--- src/rtl/shift_sequencer.sv ---
// Command sequencer that drives an external 8-bit shifter (load, then N shift/rotate steps)
// and returns the shifter's final contents on a valid/ready result port.

module shift_sequencer_chk (
    input  logic       i_clk,
    input  logic       i_rst_n,
    input  logic       i_cmd_ready,
    input  logic [2:0] i_shf_s,
    input  logic       i_res_valid,
    input  logic       i_res_ready,
    input  logic [7:0] i_res_data,
    input  logic       i_res_err
);

    // The shifter must never see a reserved select code.
    a_shf_s_legal: assert property (@(posedge i_clk)
        (i_shf_s != 3'b110) && (i_shf_s != 3'b111));

    // A new command can only be taken while no result is outstanding.
    a_one_in_flight: assert property (@(posedge i_clk)
        !(i_cmd_ready && i_res_valid));

    // A stalled result holds still until the consumer takes it.
    a_res_stable: assert property (@(posedge i_clk)
        (i_rst_n && i_res_valid && !i_res_ready) |=>
        (i_res_valid && $stable(i_res_data) && $stable(i_res_err)));

endmodule

module shift_sequencer #(
    parameter int CNT_W = 4
) (
    input  logic             i_clk,
    input  logic             i_rst_n,
    input  logic             i_cmd_valid,
    output logic             o_cmd_ready,
    input  logic [2:0]       i_cmd_op,
    input  logic [CNT_W-1:0] i_cmd_count,
    input  logic [7:0]       i_cmd_data,
    output logic [2:0]       o_shf_s,
    output logic [7:0]       o_shf_in,
    output logic [7:0]       o_shf_pin,
    input  logic [7:0]       i_shf_out,
    output logic             o_res_valid,
    input  logic             i_res_ready,
    output logic [7:0]       o_res_data,
    output logic             o_res_err
);

    typedef enum logic [2:0] {
        ST_IDLE    = 3'd0,
        ST_LOAD    = 3'd1,
        ST_SHIFT   = 3'd2,
        ST_CAPTURE = 3'd3,
        ST_DONE    = 3'd4
    } state_t;

    localparam logic [2:0] OP_HOLD = 3'b000;
    localparam logic [2:0] OP_SHL  = 3'b001;
    localparam logic [2:0] OP_SHR  = 3'b010;
    localparam logic [2:0] OP_LOAD = 3'b011;
    localparam logic [2:0] OP_ROTL = 3'b100;
    localparam logic [2:0] OP_ROTR = 3'b101;

    localparam logic [CNT_W-1:0] CNT_ZERO = {CNT_W{1'b0}};
    localparam logic [CNT_W-1:0] CNT_ONE  = {{(CNT_W-1){1'b0}}, 1'b1};

    function automatic logic op_is_legal(input logic [2:0] op);
        case (op)
            OP_SHL, OP_SHR, OP_ROTL, OP_ROTR: op_is_legal = 1'b1;
            default:                          op_is_legal = 1'b0;
        endcase
    endfunction

    state_t           r_state;
    state_t           w_state_nxt;
    logic [2:0]       r_op;
    logic [CNT_W-1:0] r_remaining;
    logic [7:0]       r_data;
    logic             r_err;
    logic             r_res_valid;
    logic [7:0]       r_res_data;
    logic             r_res_err;
    logic             w_cmd_ready;
    logic             w_accept;
    logic             w_op_legal;

    assign w_cmd_ready = i_rst_n && (r_state == ST_IDLE);
    assign w_op_legal  = op_is_legal(r_op);

    // Next-state decode and shifter control; SHF_IN follows SHF_OUT combinationally while shifting.
    always_comb begin
        w_state_nxt = r_state;
        w_accept    = 1'b0;
        o_shf_s     = OP_HOLD;
        o_shf_in    = 8'h00;
        o_shf_pin   = 8'h00;
        case (r_state)
            ST_IDLE: begin
                if (i_cmd_valid && w_cmd_ready) begin
                    w_accept    = 1'b1;
                    w_state_nxt = ST_LOAD;
                end else begin
                    w_state_nxt = ST_IDLE;
                end
            end
            ST_LOAD: begin
                o_shf_s   = OP_LOAD;
                o_shf_pin = r_data;
                if (w_op_legal && (r_remaining != CNT_ZERO)) begin
                    w_state_nxt = ST_SHIFT;
                end else begin
                    w_state_nxt = ST_CAPTURE;
                end
            end
            ST_SHIFT: begin
                o_shf_s  = r_op;
                o_shf_in = i_shf_out;
                if (r_remaining == CNT_ONE) begin
                    w_state_nxt = ST_CAPTURE;
                end else begin
                    w_state_nxt = ST_SHIFT;
                end
            end
            ST_CAPTURE: begin
                w_state_nxt = ST_DONE;
            end
            ST_DONE: begin
                if (i_res_ready) begin
                    w_state_nxt = ST_IDLE;
                end else begin
                    w_state_nxt = ST_DONE;
                end
            end
            default: begin
                w_state_nxt = ST_IDLE;
            end
        endcase
    end

    // State register.
    always_ff @(posedge i_clk) begin
        if (!i_rst_n) begin
            r_state <= ST_IDLE;
        end else begin
            r_state <= w_state_nxt;
        end
    end

    // Command latch, repeat counter and illegal-op flag.
    always_ff @(posedge i_clk) begin
        if (!i_rst_n) begin
            r_op        <= OP_HOLD;
            r_remaining <= CNT_ZERO;
            r_data      <= 8'h00;
            r_err       <= 1'b0;
        end else begin
            case (r_state)
                ST_IDLE: begin
                    if (w_accept) begin
                        r_op        <= i_cmd_op;
                        r_remaining <= i_cmd_count;
                        r_data      <= i_cmd_data;
                        r_err       <= 1'b0;
                    end
                end
                ST_LOAD: begin
                    if (!w_op_legal) begin
                        r_err       <= 1'b1;
                        r_remaining <= CNT_ZERO;
                    end
                end
                ST_SHIFT: begin
                    r_remaining <= r_remaining - CNT_ONE;
                end
                default: begin
                    r_remaining <= r_remaining;
                end
            endcase
        end
    end

    // Result register: captured once from the shifter, held until the consumer accepts it.
    always_ff @(posedge i_clk) begin
        if (!i_rst_n) begin
            r_res_valid <= 1'b0;
            r_res_data  <= 8'h00;
            r_res_err   <= 1'b0;
        end else begin
            case (r_state)
                ST_CAPTURE: begin
                    r_res_valid <= 1'b1;
                    r_res_data  <= i_shf_out;
                    r_res_err   <= r_err;
                end
                ST_DONE: begin
                    if (i_res_ready) begin
                        r_res_valid <= 1'b0;
                    end
                end
                default: begin
                    r_res_valid <= r_res_valid;
                end
            endcase
        end
    end

    assign o_cmd_ready = w_cmd_ready;
    assign o_res_valid = r_res_valid;
    assign o_res_data  = r_res_data;
    assign o_res_err   = r_res_err;

    shift_sequencer_chk u_chk (
        .i_clk       (i_clk),
        .i_rst_n     (i_rst_n),
        .i_cmd_ready (o_cmd_ready),
        .i_shf_s     (o_shf_s),
        .i_res_valid (o_res_valid),
        .i_res_ready (i_res_ready),
        .i_res_data  (o_res_data),
        .i_res_err   (o_res_err)
    );

endmodule

--- config.mk ---
export PLATFORM = ihp-sg13g2
export DESIGN_NAME = shift_sequencer
export DESIGN_NICKNAME = d
export VERILOG_FILES = /design/src/rtl/shift_sequencer.sv
export SDC_FILE = /design/constraint.sdc
export NUM_CORES = 1
export LEC_CHECK = 0
export BUFFER_PORTS_ARGS = -buffer_cell sg13g2_buf_1
export CORE_ASPECT_RATIO = 1.25
export CORE_UTILIZATION = 52
export DETAILED_ROUTE_END_ITERATION = 10
export PLACE_DENSITY = 0.82
export SKIP_CTS_REPAIR_TIMING = 1
export SYNTH_ARGS = -nofsm -noshare
export SYNTH_HDL_FRONTEND = slang
export SYNTH_SLANG_ARGS = --single-unit
--- constraint.sdc ---
create_clock -name i_clk -period 1 [get_ports i_clk]
set_input_delay 0.1 -clock i_clk [delete_from_list [all_inputs] [get_ports i_clk]]
set_output_delay 0.1 -clock i_clk [all_outputs]
set_load 0.005 [all_outputs]
==> results.cfg, run 1 <==
[pwr]
p_leak_nw = 105
vdd_ir_drop_max_uv = 9490
fin_total_pwr_mw = 2.99
p_per_area_mw_per_mm2 = 760

[floorplan]
die_w_um = 102
core-area_mm2 = 0.00526
num_rows = 21
io_pins = 57
start_util_pct = 54.9
taps = 0
die-area_mm2 = 0.0120
fp.dieH_um = 118

[cells_and_area]
drive_above_1_share_pct = 15.9
final_area_mm2 = 0.00393
post-route-util_pct = 74.7
syn2layout_area_growth_pct = 36.1
finalNetCount = 340
antenna_cells = 0
layout.cells.non_filler = 314

[synthesis]
yosysWarningCount = 1
yosysMostFrequentCell = dfrbpq_1
ys.flop_type = dfrbpq_1
synth.avg_cell_area_um2 = 15.2
yosysTopAreaCell = dfrbpq_1
synth-seq-cells = 29
netlist_area_mm2 = 0.00289
synth.area.top_cells = dfrbpq_1 49%, and2_1 6.6%, nand3_1 6.6%
yosys.area.top_type_share_pct = 49.2
synth_common_cells = 29 x dfrbpq_1, 21 x and2_1, 21 x nand3_1
ys_types = 26
synthCells = 190
seq_area_frac_synth_pct = 49.2

[cts]
cts_tree = built
clockBufferDepth = 2
clkTransAtPathRegs_ns = 0.04
clk_latency_ns = 0.21
cts.sinks = 29
clockRootBuffer = buf_4
cts_made_buffers = 9
cts.htree.levels = 3

[timing]
grt_setup_unrepaired = true
hold_ws_ns = 0.0532
max_freq_mhz = 973
max_slew_margin_pct = 92.0
fin_skew_ns = 0.00411
final-hold-violation-count = 0
drv_fanout = 0
fin_crit_sh_pct = 103
min_period_ns = 1.03
slew_violations = 0
setup_slack_ns = -0.0273
worst_slew_pin_slew_ns = 0.200
setup_viol = 18

[route]
post_drt_wl_per_cell_um = 19.6
routed_wl_mm = 6.14
drt-pass1-iter-count = 4
routed-wl-metal4_um = 291
highest_layer = Metal4
vias = 1634
drt-metal2-wl_mm = 3.26
drt-initial-drc-count = 54
wl_metal3_mm = 2.59
ant_nets = 0
drc_errors = 0
avgViaCountPerCell = 5.20

[critical_path]
ff2ff_path_depth = 7
worstPathMaxFanout = 8
crit_path_end_kind = primary output
reg2reg_slack_ns = 0.01
r2r-end = r_data[3]
critPathLaunchType = register
reg2reg_from = r_state[2]
criticalPathCategory = register to primary output
worstPathRequired_ns = 0.90
cp.arrival_ns = 0.93

[hold_path]
hold_path_class = primary input to register
min_to = r_data[0]
whs_path_depth = 3
hp-start = i_cmd_data[0]

[grt]
grt_pass1_vias = 1535
gr-usage-all-layers_pct = 7.16
overflow = 0
antenna_found_initial = 0
grt_pass1_wl_mm = 9.37
grt_max_degree = 9

[status]
violations = setup timing
status = finished with violations

[placed_design]
place.gp.congestion = 0.497
dp_hpwl_mm = 4.81
placed_area_mm2 = 0.00358
port_buffers = 56
placed_cells = 285

[run]
cap_violations = 0
-- where the power goes --
part,internal [mW],total [mW],switching (mW)
Clock,0.337,0.620,0.283
Sequential,1.71,1.77,0.0571
Combinational,0.292,0.599,0.306
-- cell type report --
cell class                      instances  area, um2
Inverter                               15       81.6
Tie cell                               29        210
Fill cell                             249       1330
Clock inverter                          3       16.3
Clock buffer                            9        131
Multi-Input combinational cell        132       1270
Timing Repair Buffer                   97        793
Sequential cell                        29       1430
-- metal layers --
metal | vias to the layer above | global-route usage [%]
Metal3 | 55 | 10.4
Metal4 | 0 | 0
Metal1 | 883 | -
Metal2 | 696 | 19.7
Metal5 | - | 0
-- kinds of logic (layout without fill, tap and decap cells) --
group / Yosys count / after routing / synth area share, %
buffers and inverters: 28 / 124 / 7.48
and+or+nand+nor: 81 / 81 / 24.5
DFF: 29 / 29 / 49.2
xor gates and xnor gates: 4 / 4 / 2.01
AOI/OAI and AO/OA: 47 / 47 / 16.5
other: 1 / 29 / 0.251
-- cells in the final DEF (no fill, tap or decap), types with 14 or more instances in the layout --
master / count
buf_2: 27
o21ai_1: 17
nand3_1: 21
inv_1: 18
nand2_1: 14
buf_1: 67
and2_1: 19
tiehi: 29
a21oi_1: 17
dfrbpq_1: 26
-- worst max path at each step --
stage | cells after the start | endpoint | start
after floorplan | 6 | r_state[0] | r_state[2]
after global placement | 5 | r_remaining[3] | r_state[0]
after detailed placement | 6 | o_res_data[7] | r_state[1]
after CTS | 5 | o_shf_pin[5] | r_state[2]
after global routing | 5 | o_shf_in[2] | r_state[0]
final | 5 | o_shf_in[2] | r_state[0]
-- worst max-delay path, stage by stage, from the launching register on --
cell and delay [ns]:
dfrbpq_2 0.21, nor2_2 0.10, and2_2 0.16, buf_8 0.09, and2_1 0.08, buf_2 0.07
-- through the flow --
step | setup WS, ns | TNS [ns]
floorplan | 0.121 | 0
global placement | 0.0209 | 0
detailed placement | 0.0167 | 0
CTS | -0.170 | -2.77
global route | -0.105 | -2.41
finish | -0.0273 | -0.362
-- sequential cells by signal, summed over array words and instances, names as in the netlist --
register and count:
o_res_data 8, r_data 8, r_remaining 4, r_op 3
r_state 3, o_res_err 1, o_res_valid 1, r_err 1
Note: power is estimated with default switching activity, not from simulation.
==> run 2: changes to the inputs <==
--- a/config.mk
+++ b/config.mk
@@ -7,6 +7,7 @@
 export LEC_CHECK = 0
 export BUFFER_PORTS_ARGS = -buffer_cell sg13g2_buf_1
 export CORE_ASPECT_RATIO = 1.25
+export CORE_MARGIN = 22
 export CORE_UTILIZATION = 52
 export DETAILED_ROUTE_END_ITERATION = 10
 export PLACE_DENSITY = 0.82
==> constraint.sdc (replaced) <==
create_clock -name i_clk -period 1 [get_ports i_clk]
set_input_delay 0.3 -clock i_clk [delete_from_list [all_inputs] [get_ports i_clk]]
set_output_delay 0.3 -clock i_clk [all_outputs]
set_load 0.005 [all_outputs]
==> run 2 against run 1 <==
Compared with the run above: largest power group unchanged; sequential power about the same; total power rose by 0.66%; non-clock buffer count is 4 higher; routed wire length grew 6.0%; largest cell class unchanged; the run still ends with setup timing unresolved; cell count grew 1.3%; core utilization up 2.0 points; setup slack worse by 0.18 ns; combinational power up 3.7%.
==> results.cfg, run 2 (same netlist as run 1, synthesis figures left out) <==
[critical_path]
crit_path_end_kind = primary output
crit_path_start = r_state[2]
worstPathMaxFanout = 5
criticalPathCategory = register to primary output
worstPathRequired_ns = 0.70
cp.arrival_ns = 0.90
reg2reg_from = r_state[2]
critPathLaunchType = register

[cts]
cts_tree = built
clkTransAtPathRegs_ns = 0.04
clk_latency_ns = 0.22
clockBufferDepth = 2
cts.sinks = 29
clockRootBuffer = buf_4
cts.htree.levels = 3
cts_made_buffers = 9

[status]
status = finished with violations
violations = setup timing

[pwr]
p_per_area_mw_per_mm2 = 745
p_leak_nw = 100
vdd_ir_drop_max_uv = 6390

[cells_and_area]
antenna_cells = 0
final_cell_mix = 67 x buf_1, 29 x tiehi, 26 x dfrbpq_1, 24 x buf_2, 21 x nand3_1
finalNetCount = 344
post-route-util_pct = 76.7
final_area_mm2 = 0.00404
drive_above_1_share_pct = 17.3
final_common_cell = buf_1
syn2layout_area_growth_pct = 39.8

[placed_design]
pre_cts_ws_ns = -0.0446
port_buffers = 56
placed_area_mm2 = 0.00361
place.gp.congestion = 0.536
dp_hpwl_mm = 5.14

[timing]
grt_setup_unrepaired = true
setup_viol = 22
worst_slew_pin_slew_ns = 0.207
hold_ws_ns = 0.247
slew_violations = 0
max_freq_mhz = 830
fin_skew_ns = 0.00420
setup_slack_ns = -0.204
drv_fanout = 0
min_period_ns = 1.20
max_slew_margin_pct = 91.7
final-hold-violation-count = 0
fin_crit_sh_pct = 120

[route]
drt-initial-drc-count = 104
routed_wl_mm = 6.51
avgViaCountPerCell = 5.14
vias = 1633
drt-metal2-wl_mm = 3.83
ant_nets = 0
routed-wl-metal4_um = 163
wl_metal3_mm = 2.52
drt-pass1-iter-count = 4
drc_errors = 0
post_drt_wl_per_cell_um = 20.5

[floorplan]
fp.dieH_um = 127
io_pins = 57
start_util_pct = 54.9
die_w_um = 111
taps = 0
die-area_mm2 = 0.0141
num_rows = 21
core-area_mm2 = 0.00526

[hold_path]
hp-start = i_cmd_data[2]
hold_path_class = primary input to register

[run]
cap_violations = 0

[grt]
antenna_found_initial = 0
gr-usage-all-layers_pct = 6.50
overflow = 0
grt_max_degree = 9
grt_pass1_vias = 1527
grt_pass1_wl_mm = 9.68
==> run 2: layout make-up <==
cell class              count  area, um2
flip-flops and latches     29       1430
multi-input cells         132       1280
repair buffers            101        894
clock inverters             3       16.3
clock buffers               9        131
tie cells                  29        210
fillers                   249       1220
inverters                  15       81.6
==> run 2: power by group <==
part / switching, mW / internal [mW] / total (mW)
Clock: 0.280 / 0.337 / 0.617
Combinational: 0.310 / 0.311 / 0.621
Sequential: 0.0573 / 1.71 / 1.77
Total: 0.647 / 2.36 / 3.01
==> run 2: worst paths after layout <==
path / to / slack, ns / depth (start not counted)
hold / removal: r_data[2] / 0.25 / 3
hold reg to reg: r_data[7] / 0.29 / 2
setup / recovery: o_shf_pin[3] / -0.20 / 5
setup reg to reg: r_data[5] / -0.01 / 7
==> run 2: worst max-delay path, stage by stage, from the launching register on <==
cell      delay [ns]
dfrbpq_2        0.21
nor2_2          0.07
and2_2          0.15
buf_8           0.09
and2_1          0.08
buf_1           0.08
==> run 2: metrics by stage <==
stage	instances	total power [mW]	TNS [ns]
after detailed placement	291	2.30	-0.526
final	318	3.01	-3.56
after CTS	303	2.91	-5.11
after global routing	318	3.14	-5.02
after floorplan	218	2.13	0
after global placement	291	2.28	-0.109
==> run 2: metal layers <==
metal	vias up	track usage (%)	share of wire [%]
Metal5	-	0	0
Metal2	712	18.6	59
Metal4	0	0	2.5
Metal1	889	-	-
Metal3	32	8.77	39
==> run 3: changes to the inputs <==
--- a/config.mk
+++ b/config.mk
@@ -5,12 +5,12 @@
 export SDC_FILE = /design/constraint.sdc
 export NUM_CORES = 1
 export LEC_CHECK = 0
-export BUFFER_PORTS_ARGS = -buffer_cell sg13g2_buf_1
 export CORE_ASPECT_RATIO = 1.25
 export CORE_MARGIN = 22
-export CORE_UTILIZATION = 52
+export CORE_UTILIZATION = 55
 export DETAILED_ROUTE_END_ITERATION = 10
-export PLACE_DENSITY = 0.82
+export DONT_BUFFER_PORTS = 1
+export PLACE_DENSITY = 0.73
 export SKIP_CTS_REPAIR_TIMING = 1
 export SYNTH_ARGS = -nofsm -noshare
 export SYNTH_HDL_FRONTEND = slang
==> constraint.sdc (replaced) <==
create_clock -name i_clk -period 1.25 [get_ports i_clk]
set_input_delay 0.375 -clock i_clk [delete_from_list [all_inputs] [get_ports i_clk]]
set_output_delay 0.375 -clock i_clk [all_outputs]
set_load 0.005 [all_outputs]
==> run 3 against run 2 <==
Compared with the run above: the run now ends clean; clock skew is 0.00069 ns higher; hold slack better by 0.00095 ns; core utilization is 11 points lower; sequential power is 20% lower; non-clock buffer count is 74 lower; total power is 23% lower.
==> results.cfg, run 3 (same netlist as run 1, synthesis figures left out) <==
[grt]
grt_pass1_wl_mm = 9.09
antenna_found_initial = 0
grt_max_degree = 19
overflow = 0
gr-usage-all-layers_pct = 6.20
grt_pass1_vias = 1347

[placed_design]
placed_area_mm2 = 0.00310
port_buffers = 0
place.gp.congestion = 0.536
dp_hpwl_mm = 4.78
placed_cells = 224

[cts]
clkTransAtPathRegs_ns = 0.04
cts_made_buffers = 9
cts_tree = built
cts.sinks = 29
clk_latency_ns = 0.21
cts.htree.levels = 3
clockBufferDepth = 2
clockRootBuffer = buf_4

[timing]
final-hold-violation-count = 0
max_freq_mhz = 826
fin_skew_ns = 0.00489
grt_setup_unrepaired = true
setup-tns-final_ns = 0
setup_viol = 0
max_slew_margin_pct = 90.5
slew_violations = 0
fin_crit_sh_pct = 96.9
drv_fanout = 0
min_period_ns = 1.21
worst_slew_pin_slew_ns = 0.239

[hold_path]
hold_path_class = primary input to register
whs_path_depth = 2

[route]
vias = 1385
post_drt_wl_per_cell_um = 24.4
routed_wl_mm = 5.95
avgViaCountPerCell = 5.68
ant_nets = 0
drt-initial-drc-count = 81
drc_errors = 0
drt-pass1-iter-count = 4

[cells_and_area]
fill_cells = 270
drive_above_1_share_pct = 10.2
final_cell_mix = 29 x tiehi, 26 x dfrbpq_1, 21 x nand3_1, 19 x and2_1, 19 x buf_1
finalNetCount = 270
post-route-util_pct = 66.1
syn2layout_area_growth_pct = 17.0
antenna_cells = 0
layout.cells.non_filler = 244
final_area_mm2 = 0.00338
final_common_cell = tiehi

[status]
status = complete, no violations

[floorplan]
io_pins = 57
taps = 0
core-area_mm2 = 0.00511
die-area_mm2 = 0.0136
start_util_pct = 56.5
die_w_um = 109
fp.dieH_um = 125
num_rows = 21

[critical_path]
ff2ff_path_depth = 8
path_cells = nor2_2 -> and2_2 -> buf_1 -> and2_1
criticalPathCategory = register to primary output
cp.arrival_ns = 0.84
cp_slowest_cell = dfrbpq_2
critPathMaxStageDelay_ns = 0.21
crit_path_end_kind = primary output
worstPathMaxFanout = 5
cp.depth = 4
worstPathRequired_ns = 0.88
critPathTopFamily = simple AND/OR/NAND/NOR gates
crit_buf_inv = 1
critPathLaunchType = register

[pwr]
p_per_area_mw_per_mm2 = 682
p_leak_nw = 122
fin_total_pwr_mw = 2.30
vdd_ir_drop_max_uv = 5740

[run]
cap_violations = 0
[run 3: cell types whose count changed in the layout (fill, tap and decap cells not counted), sizes merged]
cell  before  now
buf      110   36
[run 3: worst register-to-register path, delay by kind of cell (launching register included)]
| family | cells | stage delay, ns |
|---|---|---|
| simple gates | 2 | 0.16 |
| buf+inv | 5 | 0.59 |
| compound gates | 1 | 0.05 |
| flops | 1 | 0.21 |
[run 3: path summary, 6_finish.rpt]
| kind | from | end | slack, ns |
|---|---|---|---|
| min reg2reg | r_data[3] | r_data[3] | 0.29 |
| min | i_rst_n | r_remaining[0] | 0.25 |
| max reg2reg | r_state[0] | r_data[1] | 0.10 |
| max | r_state[1] | o_shf_pin[4] | 0.04 |
[run 3: stage by stage]
step,hold WS (ns),setup slack (ns)
floorplan,0.266,0.164
global placement,0.276,0.162
detailed placement,0.280,0.111
CTS,0.250,-0.0859
global route,0.243,-0.0224
finish,0.248,0.0393
[run 3: per-layer routing]
layer	part of all wire [%]	up-vias	wire, um	track usage (%)
Metal5	0.42	-	25	0
Metal4	2.9	3	174	0.0716
Metal3	40	35	2380	8.80
Metal2	57	602	3370	17.1
Metal1	-	745	-	-
[run 3: area by class of cell]
class / instances / area (um2) / area share (%)
flip-flops and latches: 29 / 1430 / 42.2
inverters: 15 / 81.6 / 2.42
multi-input cells: 132 / 1260 / 37.2
clock buffers: 9 / 131 / 3.87
tie cells: 29 / 210 / 6.23
repair buffers: 27 / 254 / 7.52
clock inverters: 3 / 16.3 / 0.484
[run 3: power by group]
group	switching (mW)	internal, mW
clock	0.228	0.270
sequential	0.0466	1.37
combinational	0.212	0.178
total	0.486	1.82
